--- config.mk ---
export PLATFORM = asap7
export DESIGN_NAME = vsync_timing_decoder
export DESIGN_NICKNAME = d
export VERILOG_FILES = /design/src/rtl/vsync_timing_decoder_pkg.sv /design/src/rtl/vtiming_lock_check.sv /design/src/rtl/vsync_timing_decoder.sv
export SDC_FILE = /design/constraint.sdc
export NUM_CORES = 1
export LEC_CHECK = 0
export BUFFER_PORTS_ARGS = -buffer_cell BUFx2_ASAP7_75t_R
export CAP_MARGIN = 20
export CORE_MARGIN = 1.5
export CORE_UTILIZATION = 35
export CORNER = BC
export CTS_BUF_LIST = BUFx4_ASAP7_75t_R
export DETAILED_ROUTE_END_ITERATION = 7
export MAX_ROUTING_LAYER = M5
export PLACE_DENSITY = 0.63
export SLEW_MARGIN = 30
export SYNTH_ARGS = -nofsm -noshare
export SYNTH_HDL_FRONTEND = slang
export SYNTH_HIERARCHICAL = 1
export SYNTH_MINIMUM_KEEP_SIZE = 0
export SYNTH_SLANG_ARGS = --single-unit
--- constraint.sdc ---
# times in ps, capacitances in fF
create_clock -name clock -period 269 [get_ports clock]
set_clock_uncertainty 15 [all_clocks]
set_input_delay 53.8 -clock clock [delete_from_list [all_inputs] [get_ports clock]]
set_output_delay 53.8 -clock clock [all_outputs]
set_load 3 [all_outputs]
--- src/rtl/vsync_timing_decoder_pkg.sv ---
// Shared types for the vertical timing decoder: FSM states, line classes and
// the line classifier.
package vsync_timing_decoder_pkg;

  localparam int W_DEFAULT = 10;

  typedef enum logic [2:0] {
    WAIT_SYNC = 3'd0,
    SYNC      = 3'd1,
    BACK      = 3'd2,
    ACTIVE    = 3'd3,
    FRONT     = 3'd4
  } state_e;

  typedef enum logic [1:0] {
    CLS_SYNC  = 2'd0,
    CLS_ACT   = 2'd1,
    CLS_PORCH = 2'd2
  } cls_e;

  // A sync line wins over an active flag; anything else is porch.
  function automatic cls_e classify_line(input logic vs, input logic act, input logic pol);
    if (vs == pol) return CLS_SYNC;
    if (act)       return CLS_ACT;
    return CLS_PORCH;
  endfunction

endpackage

--- src/rtl/vtiming_lock_check.sv ---
// Compares each published frame geometry against the previous one and raises
// locked after LOCK_FRAMES consecutive identical frames.
module vtiming_lock_check
  #(parameter int W           = 10,
    parameter int LOCK_FRAMES = 2)
  (input  logic         clock,
   input  logic         reset,
   input  logic         publish,
   input  logic         clear,
   input  logic [W-1:0] in_sync,
   input  logic [W-1:0] in_back,
   input  logic [W-1:0] in_active,
   input  logic [W-1:0] in_front,
   output logic         locked);

  localparam int CW = $clog2(LOCK_FRAMES + 1);
  localparam logic [CW-1:0] LF_C = CW'(LOCK_FRAMES);

  logic [W-1:0]  prev_sync_q, prev_sync_d;
  logic [W-1:0]  prev_back_q, prev_back_d;
  logic [W-1:0]  prev_active_q, prev_active_d;
  logic [W-1:0]  prev_front_q, prev_front_d;
  logic [CW-1:0] match_cnt_q, match_cnt_d;
  logic          locked_q, locked_d;
  logic          same;

  assign same = (in_sync == prev_sync_q) && (in_back == prev_back_q) &&
                (in_active == prev_active_q) && (in_front == prev_front_q);

  always_comb begin
    prev_sync_d   = prev_sync_q;
    prev_back_d   = prev_back_q;
    prev_active_d = prev_active_q;
    prev_front_d  = prev_front_q;
    match_cnt_d   = match_cnt_q;
    locked_d      = locked_q;
    if (clear) begin
      match_cnt_d = '0;
      locked_d    = 1'b0;
    end else if (publish) begin
      prev_sync_d   = in_sync;
      prev_back_d   = in_back;
      prev_active_d = in_active;
      prev_front_d  = in_front;
      // match_cnt of zero marks "no reference frame yet"
      if (match_cnt_q == '0 || !same)
        match_cnt_d = CW'(1);
      else if (match_cnt_q < LF_C)
        match_cnt_d = match_cnt_q + CW'(1);
      locked_d = (match_cnt_d >= LF_C);
    end
  end

  always_ff @(posedge clock) begin
    if (reset) begin
      prev_sync_q   <= '0;
      prev_back_q   <= '0;
      prev_active_q <= '0;
      prev_front_q  <= '0;
      match_cnt_q   <= '0;
      locked_q      <= 1'b0;
    end else begin
      prev_sync_q   <= prev_sync_d;
      prev_back_q   <= prev_back_d;
      prev_active_q <= prev_active_d;
      prev_front_q  <= prev_front_d;
      match_cnt_q   <= match_cnt_d;
      locked_q      <= locked_d;
    end
  end

  assign locked = locked_q;

endmodule

--- src/rtl/vsync_timing_decoder.sv ---
// Recovers vertical timing (sync, back porch, active, front porch) in lines
// from a line strobe, vsync level and per-line active flag.
//
//   state     | meaning
//   WAIT_SYNC | idle until a fresh sync leading edge (partial pulses ignored)
//   SYNC      | counting sync lines
//   BACK      | counting back-porch lines
//   ACTIVE    | counting active lines, yposition tracks them
//   FRONT     | counting front-porch lines until the next sync closes the frame
module vsync_timing_decoder
  import vsync_timing_decoder_pkg::*;
  #(parameter int W           = W_DEFAULT,
    parameter bit SYNC_POL    = 1'b0,
    parameter int LOCK_FRAMES = 2)
  (input  logic         clock,
   input  logic         reset,
   input  logic         LineEnd,
   input  logic         vsync,
   input  logic         LineActive,
   output logic [W-1:0] SynchPulse,
   output logic [W-1:0] BackPorch,
   output logic [W-1:0] ActiveVideo,
   output logic [W-1:0] FrontPorch,
   output logic [W-1:0] yposition,
   output logic         frame_done,
   output logic         locked,
   output logic         sync_error);

  state_e       state_q, state_d;
  logic         lineend_q, lineend_d;
  logic         prev_sync_q, prev_sync_d;
  logic [W-1:0] cnt_q, cnt_d;
  logic [W-1:0] ypos_q, ypos_d;
  logic [W-1:0] hold_sync_q, hold_sync_d;
  logic [W-1:0] hold_back_q, hold_back_d;
  logic [W-1:0] hold_active_q, hold_active_d;
  logic [W-1:0] hold_front_q, hold_front_d;
  logic [W-1:0] out_sync_q, out_sync_d;
  logic [W-1:0] out_back_q, out_back_d;
  logic [W-1:0] out_active_q, out_active_d;
  logic [W-1:0] out_front_q, out_front_d;
  logic         publish_q, publish_d;
  logic         frame_done_q, frame_done_d;
  logic         sync_error_q, sync_error_d;

  logic         line_evt;
  logic         cnt_max;
  logic         err;
  logic         complete;
  cls_e         cls;

  assign line_evt = LineEnd & ~lineend_q;
  assign cls      = classify_line(vsync, LineActive, SYNC_POL);
  assign cnt_max  = (cnt_q == {W{1'b1}});

  always_comb begin
    state_d       = state_q;
    lineend_d     = LineEnd;
    prev_sync_d   = prev_sync_q;
    cnt_d         = cnt_q;
    ypos_d        = ypos_q;
    hold_sync_d   = hold_sync_q;
    hold_back_d   = hold_back_q;
    hold_active_d = hold_active_q;
    hold_front_d  = hold_front_q;
    out_sync_d    = out_sync_q;
    out_back_d    = out_back_q;
    out_active_d  = out_active_q;
    out_front_d   = out_front_q;
    publish_d     = 1'b0;
    frame_done_d  = 1'b0;
    sync_error_d  = 1'b0;
    err           = 1'b0;
    complete      = 1'b0;

    if (line_evt) begin
      prev_sync_d = (cls == CLS_SYNC);
      case (state_q)
        WAIT_SYNC: begin
          if (cls == CLS_SYNC && !prev_sync_q) begin
            state_d = SYNC;
            cnt_d   = W'(1);
          end
        end
        SYNC: begin
          case (cls)
            CLS_SYNC: begin
              if (cnt_max) err = 1'b1;
              else         cnt_d = cnt_q + W'(1);
            end
            CLS_PORCH: begin
              hold_sync_d = cnt_q;
              state_d     = BACK;
              cnt_d       = W'(1);
            end
            default: begin
              hold_sync_d = cnt_q;
              hold_back_d = '0;
              state_d     = ACTIVE;
              cnt_d       = W'(1);
              ypos_d      = W'(1);
            end
          endcase
        end
        BACK: begin
          case (cls)
            CLS_PORCH: begin
              if (cnt_max) err = 1'b1;
              else         cnt_d = cnt_q + W'(1);
            end
            CLS_ACT: begin
              hold_back_d = cnt_q;
              state_d     = ACTIVE;
              cnt_d       = W'(1);
              ypos_d      = W'(1);
            end
            default: err = 1'b1;
          endcase
        end
        ACTIVE: begin
          case (cls)
            CLS_ACT: begin
              if (cnt_max) err = 1'b1;
              else begin
                cnt_d  = cnt_q + W'(1);
                ypos_d = ypos_q + W'(1);
              end
            end
            CLS_PORCH: begin
              hold_active_d = cnt_q;
              state_d       = FRONT;
              cnt_d         = W'(1);
            end
            default: begin
              hold_active_d = cnt_q;
              hold_front_d  = '0;
              complete      = 1'b1;
            end
          endcase
        end
        FRONT: begin
          case (cls)
            CLS_PORCH: begin
              if (cnt_max) err = 1'b1;
              else         cnt_d = cnt_q + W'(1);
            end
            CLS_SYNC: begin
              hold_front_d = cnt_q;
              complete     = 1'b1;
            end
            default: err = 1'b1;
          endcase
        end
        default: err = 1'b1;
      endcase

      // The closing sync line is also the first line of the next frame.
      if (complete) begin
        state_d   = SYNC;
        cnt_d     = W'(1);
        ypos_d    = '0;
        publish_d = 1'b1;
      end
      if (err) begin
        state_d      = WAIT_SYNC;
        cnt_d        = '0;
        ypos_d       = '0;
        sync_error_d = 1'b1;
      end
    end

    if (publish_q) begin
      out_sync_d   = hold_sync_q;
      out_back_d   = hold_back_q;
      out_active_d = hold_active_q;
      out_front_d  = hold_front_q;
      frame_done_d = 1'b1;
    end
  end

  always_ff @(posedge clock) begin
    if (reset) begin
      state_q       <= WAIT_SYNC;
      lineend_q     <= 1'b0;
      prev_sync_q   <= 1'b1;
      cnt_q         <= '0;
      ypos_q        <= '0;
      hold_sync_q   <= '0;
      hold_back_q   <= '0;
      hold_active_q <= '0;
      hold_front_q  <= '0;
      out_sync_q    <= '0;
      out_back_q    <= '0;
      out_active_q  <= '0;
      out_front_q   <= '0;
      publish_q     <= 1'b0;
      frame_done_q  <= 1'b0;
      sync_error_q  <= 1'b0;
    end else begin
      state_q       <= state_d;
      lineend_q     <= lineend_d;
      prev_sync_q   <= prev_sync_d;
      cnt_q         <= cnt_d;
      ypos_q        <= ypos_d;
      hold_sync_q   <= hold_sync_d;
      hold_back_q   <= hold_back_d;
      hold_active_q <= hold_active_d;
      hold_front_q  <= hold_front_d;
      out_sync_q    <= out_sync_d;
      out_back_q    <= out_back_d;
      out_active_q  <= out_active_d;
      out_front_q   <= out_front_d;
      publish_q     <= publish_d;
      frame_done_q  <= frame_done_d;
      sync_error_q  <= sync_error_d;
    end
  end

  // Lock state updates on the publish edge, so it lands with frame_done.
  vtiming_lock_check #(
    .W           (W),
    .LOCK_FRAMES (LOCK_FRAMES)
  ) u_lock (
    .clock     (clock),
    .reset     (reset),
    .publish   (publish_q),
    .clear     (err & line_evt),
    .in_sync   (hold_sync_q),
    .in_back   (hold_back_q),
    .in_active (hold_active_q),
    .in_front  (hold_front_q),
    .locked    (locked)
  );

  assign SynchPulse  = out_sync_q;
  assign BackPorch   = out_back_q;
  assign ActiveVideo = out_active_q;
  assign FrontPorch  = out_front_q;
  assign yposition   = ypos_q;
  assign frame_done  = frame_done_q;
  assign sync_error  = sync_error_q;

endmodule

### After elaboration in Yosys (flattened, before gate mapping)

Index checks and enable logic that the tools add are counted.
Widths: inputs -> output; s select.

* word-level logic and storage cells: 140
* register bits after elaboration: 151
* input bits: 5
* output and inout bits: 53

* reductions and logical operators: 27
* $add $sub $neg: 3
* bitwise gates (word level): 7
* eq/ne operators: 25
* multiplexer cells: 54
* order comparisons: 2

Operators with widths (count)
* $mux 10: 16
* $pmux 10 s2: 4
* $pmux 10 s5: 1
* $eq 10x10->1: 4
* $ne 4x4->1 const B: 8
* $pmux 10 s3: 1
* $add 10x1->10 const B: 2
* $reduce_and 6->1: 3
* $mux 2: 8
* $mux 3: 5
* $mux 1: 13
* $pmux 3 s4: 1
* $eq 10x10->1 const B: 1
* $ne 5x5->1 const B: 2
* $ne 2x2->1 const B: 4
* $reduce_and 4->1: 2
* $reduce_or 2->1: 4
* $reduce_bool 7->1: 1
* $eq 3x2->1 const B: 2
* $pmux 1 s2: 3
* $pmux 3 s2: 1
* $reduce_and 3->1: 2
* $reduce_bool 6->1: 1
* $not 1->1: 5
* other kinds (17): 24

### Longest topological paths before layout

Gate-level depths: netlist of run 1.

* depth after elaboration: 12
* depth in mapped cells: 12
* gate-level depth less buffers: 9

### Cells and area by module

Netlist of run 1, hierarchy kept.

By module, submodules not included
* vsync_timing_decoder: area each 72.127 um^2, times used 1, cells an instance 568, sequential area each 31.493 um^2
* vtiming_lock_check: area each 30.880 um^2, times used 1, cells an instance 202, sequential area each 12.247 um^2

### Worst setup path before layout of run 1

OpenSTA, ideal clock, no wires.

* path kind: register to register
* start point: register cnt_q[4]
* end point: register u_lock.prev_active_q[1]
* required time: 238.8 ps
* arrival time: 265.5 ps
* setup time: 15.2 ps
* clock period less this slack: 295.7 ps
* path buffers: 3
* path slack: -26.7 ps
* cell stages (with the launch flop): 13
* cells stage by stage: DFFHQNx1 BUFx6f OR5x2 NOR2x2 OA211x2 OR4x2 BUFx6f AND2x4 INVx1 NAND2x1 BUFx2 NAND2x1 OA211x2

* word-level cells in the longest chain between the ends: 9
* elaborated cells between the ends (all ways): 12
* those cells by class: eq/ne (1); mux (8); bitwise (2); reduce/logical (1)

Ends and longest elaborated chain
* start: declaration: RTL line vsync_timing_decoder.sv:32 `logic [W-1:0] cnt_q, cnt_d;`
* start signal: assignment: RTL line vsync_timing_decoder.sv:203 `cnt_q <= cnt_d;`
* $eq 10x10->1 (*): RTL line vsync_timing_decoder.sv:54 `assign cnt_max = (cnt_q == {W{1'b1}});`
* $mux 1 (*)
* $pmux 1 s2 (tied with other cells): RTL line vsync_timing_decoder.sv:142 `case (cls)`
* $pmux 1 s5 (*): RTL line vsync_timing_decoder.sv:78 `case (state_q)`
* $mux 1 (*) (2 in a row): RTL line vsync_timing_decoder.sv:76 `if (line_evt) begin`
* $and 1x1->1 (*): RTL line vsync_timing_decoder.sv:227 `.clear (err & line_evt),`
* $not 1->1 (no line) (*)
* $reduce_and 2->1 (no line) (*)
* end signal: assignment: RTL line vtiming_lock_check.sv:65 `prev_active_q <= prev_active_d;`
* end: declaration: RTL line vtiming_lock_check.sv:21 `logic [W-1:0] prev_active_q, prev_active_d;`

Mark *: on every way between the ends. The rest lies on a longest branch, timed or not. The select of a mux whose other input is x is not followed.
A chain may end at the register's enable or synchronous reset.

### Final worst setup path of run 1

* start point: register cnt_q[0]
* end point: register u_lock.prev_back_q[2]

* word-level cells in the longest chain between the ends: 9
* elaborated cells between the ends (all ways): 12
* those cells by class: eq/ne (1); mux (8); bitwise (2); reduce/logical (1)

Ends and longest elaborated chain
* $eq 10x10->1 (*): RTL line vsync_timing_decoder.sv:54
* $mux 1 (*)
* $pmux 1 s2 (tied with other cells): RTL line vsync_timing_decoder.sv:142
* $pmux 1 s5 (*): RTL line vsync_timing_decoder.sv:78
* $mux 1 (*) (2 in a row): RTL line vsync_timing_decoder.sv:76
* $and 1x1->1 (*): RTL line vsync_timing_decoder.sv:227
* $not 1->1 (no line) (*)
* $reduce_and 2->1 (no line) (*)
* end signal: assignment: RTL line vtiming_lock_check.sv:64 `prev_back_q <= prev_back_d;`
* end: declaration: RTL line vtiming_lock_check.sv:20 `logic [W-1:0] prev_back_q, prev_back_d;`

Marked as above.

==> metrics.csv, run 1 <==
metric,value,unit
worstSetupPathType,reg -> reg,
core,291,sq um
path_max_fanout,14,
wl_m3,989,microns
nets,858,
n_fill_cell,1395,
cts.htree.levels,4,
post_drt_wl_per_cell,2.05,microns
critPathMaxStageDelay,47,ps
die_h,20.2,microns
seqCellArea,43.8,sq um
cp.buffers_inverters,2,
total_power,1.50,mW
grt_pass1_vias,6017,
min_period,263,ps
p_seq_share,56.5,%
crit_family,simple AND/OR/NAND/NOR gates,
grt_util_m3,12.1,%
fin_util,39.8,%
pwr-share-clk,35.8,%
wl_m4,129,microns
synth_nets,775,
p_int,1.09,mW
hp-class,in -> reg,
clockRootBuffer,BUFx4,
area_growth,12.4,%
final_layout_size_suffix_gt1_share,38.7,%
diodes,0,
m2_length,888,microns
drt_iter0_drc,183,
crit_top_cell,OA211x2,
vias_per_cell,6.82,
place_area,111,sq um
p_sw,0.410,mW
drv_slew,0,
holdPathEnd,lineend_q,
combPwrFrac,7.6,%
cts_buffer_depth,2,
die_area,406,sq um
gp_congestion,0.582,
postLayoutCellArea,116,sq um
clkLatencyLatePin,57,ps
fin_cells,991,
grt_max_degree,48,
power.leakage,83.0,nW
ant_nets,0,
end_kind,flop,
critical_path.startpoint_type,flop,
min_period_over_period,97.9,%
drv_cap,0,
grtUsagem4,1.92,%
row_count,63,
busiest_layer,M2,
min_path_cells,3,
required,302,ps
syn_area,103,sq um
hpwl,1470,microns
via_count,6759,
grt_usage,7.80,%
synth_top_cell_area_share,42.5,%
status,completed,
clock-sinks,150,
grt_overflow_total,0,
worst-r2r-setup-slack,6,ps
ff2ff_path_depth,10,
rsz0062_at_grt,false,
setup_violations,0,
ir_worst_vdd,3.36,mV
cts.clk_slew.worst_paths,20,ps
worstHoldStart,LineEnd,
synth.largest_area_cell,DFFHQNx1,
grtUsagem2,14.0,%
dr.pass1.iters,4,
crit_chain,"OR5x2, NOR2x2, OA211x2, OR4x2, AND2x4, INVx3, NAND2x2, BUFx6f, NAND2x1, OA211x2",
synth_area_per_cell,0.134,sq um
drc,0,
drt_wl_total,2030,microns
portBuffers,57,
ys_ff_latch,150,
die_w,20.2,microns
synth.distinct_cells,38,
slowest_stage,DFFHQNx1,
worst_pin_slew,120,ps
rr_startpoint,cnt_q[0],
dpl.cell_count,952,
pwr_density_cell,12900,nW/um^2
crit_arrival,296,ps
io_pins,58,
p_sw_share,27.4,%
multi_input_area,49.7,sq um
start_util,35.4,%
hold_violations,0,
yosysSeqAreaShare,42.5,%
cts_buffers,17,
ys_warn_count,33,
grt_pass1_wl,3100,microns
slew_headroom,62.5,%
synth_area_leaders,"DFFHQNx1 42%, OA211x2 12%, NAND2x1 9.8%",
timing.rr.end,u_lock/prev_back_q[2],
synthCells,770,
cts_tree,done,
timing.fmax,3800,MHz
-- per-layer routing --
layer  part of all wire (%)  vias up
M7                        0        -
M6                        0        0
M5                      1.2        0
M4                      6.3       46
M3                       49      277
M2                       44     3747
M1                        -     2689
-- worst max path at each step --
stage / startpoint / end / slack (ps) / cells after the start
finish: cnt_q[0] / u_lock/prev_back_q[2] / 6 / 10
global route: cnt_q[0] / u_lock/prev_back_q[4] / 0.2 / 10
CTS: state_q[0] / u_lock/prev_front_q[6] / 1 / 10
detailed placement: vsync / u_lock/prev_front_q[6] / -9 / 11
global placement: vsync / u_lock/prev_back_q[4] / -8 / 11
floorplan: cnt_q[0] / u_lock/prev_active_q[1] / -13 / 12
-- logic make-up (layout without fill, tap and decap cells) --
group	after synthesis	count (layout)	synth area share [%]
and+or+nand+nor	240	241	21.5
buffers and inverters	168	261	9.51
DFF	150	150	42.5
xor gates and xnor gates	46	46	7.62
AOI/OAI and AO/OA	166	167	18.9
-- worst min-delay path, stage by stage --
cell and delay (ps):
BUFx2 10, BUFx2 14, AND2x2 15
-- cells in the final DEF, fill, tap and decap left out, drive strengths merged, types with 7 or more instances in the layout --
master,n
OR3,23
INV,122
NOR2,18
AOI21,7
OA211,107
AND3,15
OA21,14
NAND2,116
XNOR2,42
AO21,12
OR2,12
DFFHQN,150
AND2,21
OAI22,17
OR4,24
BUF,136
-- cell usage after synthesis, drive strengths merged --
library cell / instances
AOI21: 7
AND3: 15
OA211: 107
BUF: 56
OR3: 23
AND2: 21
AO32: 1
NOR2: 18
DFFHQN: 150
AO21: 12
AO33: 1
AND4: 5
OA31: 1
OR5: 5
OAI22: 17
AO22: 1
OAI21: 5
XOR2: 4
NAND2: 115
OR2: 12
INV: 112
AND5: 2
OA21: 13
XNOR2: 42
AOI22: 1
OR4: 24
-- timing repair --
action / 4_1_cts / 5_1_grt
setup endpoints to repair: 1 / 40
pin swaps: 0 / 3
hold buffers: 1 / 0
setup buffers: 0 / 3
hold endpoints to repair: 1 / 0
resized for setup: 1 / 1
cloned: 0 / 4
-- final cells by class --
type	count	share of cell area, %
clock buffer	18	1.59
clock inverter	13	1.56
inverter	112	4.28
multi-input combinational	454	42.9
sequential	150	37.8
tap	126	3.17
timing repair buffer	118	8.69
-- stage by stage --
| stage | setup TNS, ps | worst slack (ps) | hold WS, ps |
|---|---|---|---|
| after floorplan | -476 | -12.8 | 19.4 |
| after global placement | -259 | -7.57 | 20.3 |
| after detailed placement | -302 | -9.22 | 20.5 |
| after CTS | 0 | 1.05 | 7.19 |
| after global routing | 0 | 0.233 | 6.08 |
| final | 0 | 5.78 | 10.2 |
-- power groups by stage --
| stage | clock, mW | sequential [mW] | combinational, mW |
|---|---|---|---|
| after floorplan | 0 | 0.879 | 0.0915 |
| after global placement | 0 | 0.881 | 0.108 |
| after detailed placement | 0 | 0.881 | 0.108 |
| after CTS | 0.544 | 0.847 | 0.109 |
| after global routing | 0.571 | 0.846 | 0.119 |
| final | 0.536 | 0.846 | 0.114 |
Power figures use the tool's default switching activity.
==> run 2, diff against run 1 <==
Settings changed: CTS_BUF_LIST BUFx4_ASAP7_75t_R to BUFx4_ASAP7_75t_R BUFx8_ASAP7_75t_R.
==> metrics.csv, run 2 (synthesized netlist as in run 1, its figures left out) <==
metric,value,unit
status,completed,
hp-class,in -> reg,
clockRootBuffer,BUFx4,
pwr-share-clk,41.2,%
via_count,6793,
cts_buffer_depth,2,
drt_wl_total,2060,microns
power.leakage,84.4,nW
gp_congestion,0.582,
post_drt_wl_per_cell,2.07,microns
worst_pin_slew,114,ps
required,304,ps
path_max_fanout,13,
worstSetupPathType,reg -> reg,
grt_pass1_wl,3120,microns
layout_common_cells,"148 x DFFHQNx1, 114 x NAND2x1, 109 x INVx1, 107 x OA211x2, 61 x BUFx2",
portBuffers,57,
p_sw_share,25.8,%
grt_max_degree,48,
hold_violations,0,
drv_slew,0,
vias_per_cell,6.85,
die_h,20.2,microns
setup_violations,0,
dr.pass1.iters,4,
min_period_over_period,98.1,%
combPwrFrac,7.0,%
start_util,35.4,%
die_w,20.2,microns
p_seq_share,51.9,%
die_area,406,sq um
drt_iter0_drc,184,
p_int,1.22,mW
setup_slack,5.04,ps
p_sw,0.423,mW
core,291,sq um
slew_headroom,64.3,%
hpwl,1470,microns
postLayoutCellArea,117,sq um
grt_pass1_vias,6047,
row_count,63,
grt_overflow_total,0,
cts.htree.levels,4,
pwr_density_cell,14000,nW/um^2
ant_nets,0,
cts_tree,done,
cts_buffers,17,
end_kind,flop,
cts.clk_slew.worst_paths,14,ps
timing.fmax,3790,MHz
final_layout_size_suffix_gt1_share,38.9,%
place_area,111,sq um
critical_path.startpoint_type,flop,
clkLatencyLatePin,60,ps
drc,0,
clock-sinks,150,
min_period,264,ps
crit_arrival,299,ps
pre_cts_ws,-9.22,ps
ir_worst_vdd,4.03,mV
diodes,0,
drv_cap,0,
grt_usage,7.85,%
io_pins,58,
final_common_cell,DFFHQNx1,
area_growth,13.7,%
nets,859,
-- run 2: cell types whose count changed in the layout (fill, tap and decap cells not counted) --
| cell | change |
|---|---|
| BUFx2 | +1 |
| BUFx4 | -16 |
| BUFx8 | +16 |
| NAND2x1 | -1 |
| NAND2x2 | +1 |
-- run 2: final timing paths --
kind                                       from                     to  slack, ps  cells after the start
worst min-delay path                    LineEnd              lineend_q          9                      3
worst min register to register  hold_front_q[8]        hold_front_q[8]         21                      1
worst max register to register       state_q[1]  u_lock/prev_back_q[9]          5                     10
worst max-delay path                 state_q[1]  u_lock/prev_back_q[9]          5                     10
-- run 2: stage by stage --
stage / instances / hold WS [ps] / utilization (%) / power [mW] / setup TNS [ps]
final: 992 / 9.37 / 40.2 / 1.64 / 0
after global routing: 992 / 5.05 / 40.2 / 1.68 / -0.533
after CTS: 984 / 6.65 / 40.0 / 1.64 / 0
after detailed placement: 952 / 20.5 / 38.3 / 0.989 / -302
after global placement: 952 / 20.3 / 38.3 / 0.989 / -259
after floorplan: 770 / 19.4 / - / 0.970 / -476
-- run 2: critical path, cell delays in order, from the launching register on --
cell,delay [ps]
DFFHQNx1,48
AND2x4,23
AND2x4,16
AO32x1,23
OR4x2,33
AND2x4,17
INVx3,8
NAND2x2,13
BUFx6f,23
NAND2x1,9
OA211x2,20
-- run 2: layout make-up --
| cell class | count | area [sq um] |
|---|---|---|
| Clock buffer | 18 | 3.00 |
| Clock inverter | 13 | 1.81 |
| Fill cell | 1395 | 174 |
| Inverter | 112 | 4.96 |
| Multi-Input combinational cell | 454 | 49.8 |
| Sequential cell | 150 | 43.8 |
| Tap cell | 126 | 3.67 |
| Timing Repair Buffer | 119 | 10.1 |
-- run 2: metal layers --
metal / track usage, % / routed length (microns) / share of wire [%]
M2: 14.0 / 877 / 43
M6: - / 0 / 0
M5: 1.21 / 27 / 1.3
M4: 1.86 / 137 / 6.7
M7: - / 0 / 0
M3: 12.2 / 1010 / 49
-- run 2: repair_timing --
| action | in CTS | in global routing |
|---|---|---|
| setup endpoints to repair | 0 | 46 |
| resized for setup | 0 | 3 |
| setup buffers | 0 | 3 |
| hold buffers | 1 | 0 |
| hold endpoints to repair | 1 | 0 |
-- run 2: power by group through the flow --
stage / logic (mW) / clock network [mW] / registers [mW]
final: 0.114 / 0.676 / 0.852
after global routing: 0.119 / 0.712 / 0.851
after CTS: 0.109 / 0.683 / 0.852
after detailed placement: 0.108 / 0 / 0.881
after global placement: 0.108 / 0 / 0.881
after floorplan: 0.0915 / 0 / 0.879
